--- config.mk ---
export PLATFORM = asap7
export DESIGN_NAME = cpu_axil_bridge
export DESIGN_NICKNAME = d
export VERILOG_FILES = /design/src/rtl/cpu_bridge_pkg.sv /design/src/rtl/cpu_axil_bridge.sv
export SDC_FILE = /design/constraint.sdc
export NUM_CORES = 1
export LEC_CHECK = 0
export ABC_AREA = 1
export BUFFER_PORTS_ARGS = -buffer_cell BUFx2_ASAP7_75t_R
export CAP_MARGIN = 10
export CELL_PAD_IN_SITES_DETAIL_PLACEMENT = 2
export CELL_PAD_IN_SITES_GLOBAL_PLACEMENT = 2
export CORE_ASPECT_RATIO = 0.9
export CORE_MARGIN = 1
export CORE_UTILIZATION = 27
export CORNER = TC
export DETAILED_ROUTE_END_ITERATION = 8
export HOLD_SLACK_MARGIN = 15.0
export PLACE_DENSITY_LB_ADDON = 0.12
export REMOVE_ABC_BUFFERS = 1
export SETUP_SLACK_MARGIN = 50.0
export SYNTH_ARGS = -nofsm -noshare
export SYNTH_HDL_FRONTEND = slang
export SYNTH_SLANG_ARGS = --single-unit
export TNS_END_PERCENT = 50
--- constraint.sdc ---
# times in ps, capacitances in fF
create_clock -name i_clk -period 240 [get_ports i_clk]
set_input_delay 60 -clock i_clk [delete_from_list [all_inputs] [get_ports i_clk]]
set_output_delay 60 -clock i_clk [all_outputs]
set_load 0.5 [all_outputs]
--- src/rtl/cpu_bridge_pkg.sv ---
// cpu_bridge_pkg: shared types and helpers for the 65C02 to AXI-Lite bridge.
// Holds the FSM encoding, AXI response codes and byte-lane helpers.
package cpu_bridge_pkg;

  typedef enum logic [2:0] {
    IDLE,
    WADDR,
    RADDR,
    WRESP,
    RRESP,
    DONE
  } bridge_state_t;

  localparam logic [1:0] RESP_OKAY   = 2'b00;
  localparam logic [1:0] RESP_SLVERR = 2'b10;
  localparam logic [1:0] RESP_DECERR = 2'b11;

  localparam logic [7:0] READ_ERR_DATA = 8'hFF;

  function automatic logic [7:0] lane_byte(
    input logic [31:0] word,
    input logic [1:0]  lane
  );
    return word[8*lane +: 8];
  endfunction

  function automatic logic [3:0] lane_strb(
    input logic [1:0] lane
  );
    return 4'b0001 << lane;
  endfunction

  // EXOKAY is meaningless on AXI-Lite, so any non-OKAY code is an error.
  function automatic logic resp_err(
    input logic [1:0] resp
  );
    logic err;
    case (resp)
      RESP_OKAY:   err = 1'b0;
      RESP_SLVERR: err = 1'b1;
      RESP_DECERR: err = 1'b1;
      default:     err = 1'b1;
    endcase
    return err;
  endfunction

endpackage

--- src/rtl/cpu_axil_bridge.sv ---
// cpu_axil_bridge: holds a 65C02 with RDY while each bus cycle is
// replayed as one AXI4-Lite master transaction.
module cpu_axil_bridge
  import cpu_bridge_pkg::*;
#(
  parameter int          ADDR_WIDTH = 32,
  parameter int          DATA_WIDTH = 32,
  parameter logic [31:0] BASE_ADDR  = 32'h0000_0000
) (
  input  logic                  i_clk,
  input  logic                  i_rst_n,
  input  logic [15:0]           i_cpu_addr,
  input  logic [7:0]            i_cpu_data_from_cpu,
  input  logic                  i_cpu_rwb,
  output logic [7:0]            o_cpu_data_from_dut,
  output logic                  o_cpu_rdy,
  output logic                  o_bus_err,
  input  logic                  i_err_clr,
  output logic [ADDR_WIDTH-1:0] o_awaddr,
  output logic                  o_awvalid,
  input  logic                  i_awready,
  output logic [DATA_WIDTH-1:0] o_wdata,
  output logic [3:0]            o_wstrb,
  output logic                  o_wvalid,
  input  logic                  i_wready,
  input  logic [1:0]            i_bresp,
  input  logic                  i_bvalid,
  output logic                  o_bready,
  output logic [ADDR_WIDTH-1:0] o_araddr,
  output logic                  o_arvalid,
  input  logic                  i_arready,
  input  logic [DATA_WIDTH-1:0] i_rdata,
  input  logic [1:0]            i_rresp,
  input  logic                  i_rvalid,
  output logic                  o_rready
);

  bridge_state_t state;

  logic                  aw_done;
  logic                  w_done;
  logic                  aw_hs;
  logic                  w_hs;
  logic                  ar_hs;
  logic                  b_hs;
  logic                  r_hs;
  logic                  aw_ok;
  logic                  w_ok;
  logic                  new_err;
  logic [ADDR_WIDTH-1:0] cpu_axi_addr;
  logic [DATA_WIDTH-1:0] cpu_wdata;
  logic [7:0]            rd_byte;

  assign cpu_axi_addr =
    ADDR_WIDTH'({BASE_ADDR[31:16], i_cpu_addr});
  assign cpu_wdata =
    DATA_WIDTH'({4{i_cpu_data_from_cpu}});

  assign aw_hs = o_awvalid & i_awready;
  assign w_hs  = o_wvalid & i_wready;
  assign ar_hs = o_arvalid & i_arready;
  assign b_hs  = o_bready & i_bvalid;
  assign r_hs  = o_rready & i_rvalid;

  // A channel counts as done if it finished earlier or finishes now.
  assign aw_ok = aw_done | aw_hs;
  assign w_ok  = w_done | w_hs;

  assign new_err = (b_hs & resp_err(i_bresp))
                 | (r_hs & resp_err(i_rresp));

  assign rd_byte = resp_err(i_rresp)
                 ? READ_ERR_DATA
                 : lane_byte(i_rdata, o_araddr[1:0]);

  assign o_cpu_rdy = (state == DONE);

  always_ff @(posedge i_clk or negedge i_rst_n) begin
    if (!i_rst_n) begin
      state               <= IDLE;
      aw_done             <= 1'b0;
      w_done              <= 1'b0;
      o_awaddr            <= '0;
      o_awvalid           <= 1'b0;
      o_wdata             <= '0;
      o_wstrb             <= 4'b0000;
      o_wvalid            <= 1'b0;
      o_bready            <= 1'b0;
      o_araddr            <= '0;
      o_arvalid           <= 1'b0;
      o_rready            <= 1'b0;
      o_cpu_data_from_dut <= 8'h00;
    end else begin
      unique case (state)
        IDLE: begin
          if (i_cpu_rwb) begin
            o_araddr  <= cpu_axi_addr;
            o_arvalid <= 1'b1;
            state     <= RADDR;
          end else begin
            o_awaddr  <= cpu_axi_addr;
            o_wdata   <= cpu_wdata;
            o_wstrb   <= lane_strb(i_cpu_addr[1:0]);
            o_awvalid <= 1'b1;
            o_wvalid  <= 1'b1;
            aw_done   <= 1'b0;
            w_done    <= 1'b0;
            state     <= WADDR;
          end
        end
        WADDR: begin
          if (aw_hs) begin
            o_awvalid <= 1'b0;
            aw_done   <= 1'b1;
          end
          if (w_hs) begin
            o_wvalid <= 1'b0;
            w_done   <= 1'b1;
          end
          if (aw_ok && w_ok) begin
            aw_done  <= 1'b0;
            w_done   <= 1'b0;
            o_bready <= 1'b1;
            state    <= WRESP;
          end
        end
        RADDR: begin
          if (ar_hs) begin
            o_arvalid <= 1'b0;
            o_rready  <= 1'b1;
            state     <= RRESP;
          end
        end
        WRESP: begin
          if (b_hs) begin
            o_bready <= 1'b0;
            state    <= DONE;
          end
        end
        RRESP: begin
          if (r_hs) begin
            o_rready            <= 1'b0;
            o_cpu_data_from_dut <= rd_byte;
            state               <= DONE;
          end
        end
        DONE: begin
          state <= IDLE;
        end
        default: begin
          state <= IDLE;
        end
      endcase
    end
  end

  // A fresh error outranks a clear arriving in the same cycle.
  always_ff @(posedge i_clk or negedge i_rst_n) begin
    if (!i_rst_n) begin
      o_bus_err <= 1'b0;
    end else if (new_err) begin
      o_bus_err <= 1'b1;
    end else if (i_err_clr) begin
      o_bus_err <= 1'b0;
    end
  end

endmodule

==> results of run 1 <==
layout by cell type, fill, tap and decap left out, types with 5 or more instances in the layout:
cell type and instances:
AND3x1 46, AO21x1 49, AOI21x1 25, BUFx12f 5
BUFx2 78, BUFx3 113, BUFx4 9, BUFx6f 24
DFFASRHQNx1 63, INVx1 50, INVx2 21, NAND2x1 38
NAND2x2 6, NOR2x1 19, NOR2x2 5, OAI21x1 10
TIEHIx1 63, TIELOx1 32
metrics by stage:
stage | instance area (µm²) | power (µW) | hold slack [ps]
6_report | 78.3 | 2110 | 23.5
5_1_grt | 78.3 | 2210 | 21.1
4_1_cts | 75.0 | 1990 | 23.2
3_5_place_dp | 69.1 | 1570 | 64.0
3_3_place_gp | 69.1 | 1560 | 63.7
2_1_floorplan | 52.2 | 1160 | 38.8
timing repair:
action / CTS / global route
setup endpoints to repair: 145 / 145
gates cloned: 5 / 4
gates resized for setup: 121 / 30
setup buffers: 14 / 16
pin swaps: 30 / 22
endpoints found under the hold margin: 19 / 0
hold buffers: 2 / 0
worst max-delay path: stages, from the launching register on:
cell	delay, ps
DFFASRHQNx1	68
BUFx6f	26
INVx4	7
AND3x1	24
BUFx3	18
power breakdown:
part	internal [µW]	switching [µW]	total [µW]
Clock	143	112	255
Combinational	701	606	1310
Sequential	491	60.9	552
Total	1330	779	2110
final timing paths:
kind	endpoint	cells after the start
min	o_cpu_data_from_dut[7]	2
min reg2reg	w_done	1
min in group i_clk	o_wdata[23]	3
max	o_cpu_rdy	4
max in group asynchronous	o_araddr[14]	3
max reg2reg	state[1]	9
cells by family after synthesis:
| logic type | after synthesis |
|---|---|
| buffers and inverters | 153 |
| and+or+nand+nor | 120 |
| other | 2 |
| AOI/OAI and AO/OA | 92 |
| DFF | 63 |
metal layers:
metal	vias to the layer above	wire, µm	track usage
M1	1686	-	-
M5	0	90	0.0273
M2	2385	631	0.150
M6	0	0	0
M7	-	0	0
M3	261	719	0.136
M4	95	172	0.0470
registers in the layout (all words and copies together), names as in the netlist, 3 cells and up:
register             count
o_cpu_data_from_dut      8
o_wdata                  8
o_awaddr                16
o_wstrb                  4
o_araddr                16
state                    3
cell type report:
type,count,area (µm²),share of cell area
clock buffer,15,1.85,0.0237
clock inverter,1,0.0729,0.000931
inverter,75,3.81,0.0486
multi-input combinational,213,21.2,0.271
sequential,63,23.9,0.305
tap,98,2.86,0.0365
tie,95,4.16,0.0531
timing repair buffer,220,20.5,0.262
==> flow_summary.json, run 1 <==
{
  "status": "finished, violations left",
  "violations": "setup timing",
  "htreeDepth": 3,
  "drt-vias-per-instance": 5.68,
  "grt_pass1_vias": 4601,
  "die_h_um": 15.5,
  "p_leak_uw": 0.0621,
  "crit_arrival_ps": 205,
  "diodes": 0,
  "ff2ff_setup_slack_ps": -17,
  "clk_latency_ps": 63,
  "cts.sinks": 63,
  "synthCells": 430,
  "synth_xor_area_frac": 0,
  "dr.pass1.iters": 4,
  "slew_headroom": 0.666,
  "dp_slack_ps": 1.37,
  "worstMarginPinSlew_ps": 107,
  "max_cap_viol_count": 0,
  "drive_above_1_share": 0.412,
  "overflow": 0,
  "syn_area_per_cell_um2": 0.127,
  "die_x_um": 17.0,
  "synth_commonest_cells": "INVx1, BUFx2, DFFASRHQNx1",
  "end_kind": "primary output",
  "crit_path_start_kind": "register",
  "cts_buffers": 9,
  "grt_usage": 0.0731,
  "numPortBuffers": 151,
  "setup_violations": 38,
  "synthDistinctLibCells": 28,
  "num_io_pins": 184,
  "grt_max_degree": 24,
  "powerDensity_mw_per_mm2": 27000,
  "hp-class": "in2async",
  "cts_tree": "done",
  "yosysMostFrequentCell": "INVx1",
  "synth_seq_cells": 63,
  "ir_drop_v": 0.00549,
  "synth-simple-area-share": 0.206,
  "synth_comb_area_leader": "simple AND/OR/NAND/NOR gates",
  "worstPathRequired_ps": 180,
  "grt_pass1_wl_um": 2420,
  "synth_top_area_frac": 0.437,
  "wl_um": 1610,
  "ant_nets": 0,
  "async_flop_share": 1.00,
  "clock_skew_ps": 4.20,
  "place_inst": 723,
  "syn2layout_area_growth_pct": 43.4,
  "final_cells": 780,
  "synth_seq_area_share": 0.437,
  "setup_ws_ps": -24.9,
  "num_rows": 49,
  "finalHoldViolations": 0,
  "fin_crit_sh": 1.10,
  "core_area_um2": 198,
  "gp_congestion": 0.589,
  "synth_area_leader_cell": "DFFASRHQNx1",
  "final_util": 0.396,
  "rsz0062_at_grt": "true",
  "synth_compound_area_frac": 0.172,
  "synth_area_um2": 54.6,
  "final_nets": 746,
  "max_freq_ghz": 3.78,
  "synth_warnings": 1,
  "crit_start": "state[2]",
  "dominantRegCellSynth": "DFFASRHQNx1",
  "drt_iter0_drc": 61,
  "netlist_top_cells_area": "DFFASRHQNx1, BUFx2, AO21x1",
  "root_buffer": "BUFx4",
  "n_fill_cell": 1277,
  "hpwl_um": 1190,
  "r2r-start": "state[2]",
  "die_area_um2": 263,
  "synthAdderAreaFrac": 0,
  "setup_tns_ps": -311,
  "drc": 0,
  "initial_core_util": 0.276,
  "clkTransAtPathRegs_ps": 20,
  "worstPathMaxFanout": 2,
  "routedWlPerCell_um": 2.07,
  "min_period_ps": 265,
  "slew_violations": 0,
  "worstSetupPathType": "reg2out",
  "clockBufferDepth": 2,
  "vias": 4427
}
Power figures use the tool's default switching activity.
==> run 2, diff against run 1 <==
Settings changed: CELL_PAD_IN_SITES_DETAIL_PLACEMENT 2 to 1, CELL_PAD_IN_SITES_GLOBAL_PLACEMENT 2 to 1, CORE_UTILIZATION 27 to 33.
==> flow_summary.json, run 2 (synthesized netlist as in run 1, its figures left out) <==
{
  "worstPathRequired_ps": 286,
  "r2r-start": "state[2]",
  "drive_above_1_share": 0.414,
  "layout_common_cells": "BUFx3, BUFx2, DFFASRHQNx1, TIEHIx1, AO21x1",
  "worstPathMaxFanout": 6,
  "grt_pass1_wl_um": 2220,
  "die_x_um": 15.6,
  "final_common_cell": "BUFx3",
  "die_h_um": 14.2,
  "n_fill_cell": 1165,
  "htreeDepth": 3,
  "critical_path.top_delay_family": "buffers and inverters",
  "num_rows": 44,
  "gp_congestion": 0.546,
  "grt_max_degree": 59,
  "critPathMaxStageDelay_ps": 65,
  "comb_power_share": 0.618,
  "final_nets": 741,
  "num_io_pins": 184,
  "root_buffer": "BUFx4",
  "max_cap_viol_count": 0,
  "drc": 0,
  "switching_share": 0.373,
  "end_kind": "register",
  "die_area_um2": 221,
  "drt-vias-per-instance": 5.76,
  "grt_usage": 0.0800,
  "violations": "setup timing",
  "initial_core_util": 0.340,
  "routedWlPerCell_um": 1.92,
  "final_util": 0.482,
  "hp-class": "in2async",
  "slew_violations": 0,
  "cts.sinks": 63,
  "ant_nets": 0,
  "crit_path_start_kind": "register",
  "power.switching_uw": 773,
  "path_cells": "BUFx3 > BUFx6f > NAND2x2 > NOR2x2 > BUFx6f > BUFx3 > BUFx6f > AND3x1 > AO21x1",
  "cp_slowest_cell": "DFFASRHQNx1",
  "clkTransAtPathRegs_ps": 21,
  "fin_crit_sh": 1.09,
  "rsz0062_at_grt": "true",
  "top_regs": "o_araddr: 16 flops, o_awaddr: 16 flops",
  "p_leak_uw": 0.0610,
  "diodes": 0,
  "clock_power_share": 0.114,
  "clockBufferDepth": 2,
  "vias": 4406,
  "whs_ps": 25.3,
  "min_period_ps": 261,
  "overflow": 0,
  "max_freq_ghz": 3.83,
  "worstSetupPathType": "reg2reg",
  "final_area_um2": 77.3,
  "finalHoldViolations": 0,
  "dr.pass1.iters": 3,
  "setup_ws_ps": -20.8,
  "powerDensity_mw_per_mm2": 26800,
  "ir_drop_v": 0.00538,
  "crit_start": "state[2]",
  "drt_iter0_drc": 48,
  "clk_latency_ps": 62,
  "status": "finished, violations left",
  "slew_headroom": 0.568,
  "grt_pass1_vias": 4560,
  "seqPwrFrac": 0.268,
  "numPortBuffers": 151,
  "crit_buf_inv": 5,
  "worst_path_most_repeated_cell": "BUFx6f",
  "worstMarginPinSlew_ps": 138,
  "wl_um": 1470,
  "cts_buffers": 9,
  "place_area_um2": 68.3,
  "cts_tree": "done",
  "setup_violations": 46,
  "clock_skew_ps": 3.47,
  "hpwl_um": 1070,
  "core_area_um2": 160,
  "syn2layout_area_growth_pct": 41.5,
  "intPower_uw": 1300,
  "setup_tns_ps": -438,
  "crit_arrival_ps": 307
}
-- run 2: cell types whose count changed in the layout (fill, tap and decap cells not counted), sizes merged --
cell  change
BUF       -8
INV       +3
-- run 2: timing repair --
| item | CTS | global route |
|---|---|---|
| gates resized for setup | 126 | 29 |
| pin swaps | 18 | 35 |
| hold endpoints to repair | 6 | 0 |
| hold buffers | 3 | 0 |
| setup buffers | 21 | 9 |
| endpoints found under the setup margin | 145 | 145 |
| cloned | 2 | 5 |
-- run 2: per-stage QoR --
step                      power (µW)  setup WS [ps]  std cells
after floorplan                 1160           -114        445
after global placement          1540           6.78        709
after detailed placement        1550         -0.623        709
after CTS                       1990          -23.4        751
after global routing            2160          -32.3        765
final                           2070          -20.8        765
-- run 2: final timing paths --
path / endpoint / slack, ps / cells after the start
min: o_cpu_data_from_dut[1] / 25 / 3
max reg2reg: o_awaddr[6] / -21 / 9
max: o_awaddr[6] / -21 / 9
min in group i_clk: o_wdata[30] / 27 / 3
min reg2reg: w_done / 62 / 1
max in group asynchronous: o_araddr[13] / 160 / 3
-- run 2: worst min-delay path, stage by stage --
cell and delay [ps]:
BUFx2 13, BUFx2 19, BUFx2 26
-- run 2: area by class of cell --
type                    instances  area (µm²)  area share
flip-flops and latches         63        23.9       0.309
multi-input cells             213        21.2       0.275
repair buffers                215        19.8       0.256
tie cells                      95        4.16      0.0538
inverters                      75        3.86      0.0500
well taps                      88        2.57      0.0332
clock buffers                  12        1.47      0.0191
clock inverters                 4       0.321     0.00415
-- run 2: power groups by stage --
stage / Combinational, µW / Sequential, µW / Clock, µW
2_1_floorplan: 576 / 585 / 0
3_3_place_gp: 978 / 557 / 0
3_5_place_dp: 987 / 558 / 0
4_1_cts: 1190 / 553 / 243
5_1_grt: 1350 / 562 / 253
6_report: 1280 / 555 / 237
-- run 2: per-layer routing --
| layer | global-route usage | wire length (µm) | up-vias | part of all wire |
|---|---|---|---|---|
| M1 | - | - | 1676 | - |
| M2 | 0.157 | 549 | 2361 | 0.37 |
| M3 | 0.157 | 677 | 257 | 0.46 |
| M4 | 0.0501 | 150 | 112 | 0.10 |
| M5 | 0.0296 | 87 | 0 | 0.059 |
| M6 | 0 | 0 | 0 | 0 |
| M7 | 0 | 0 | - | 0 |
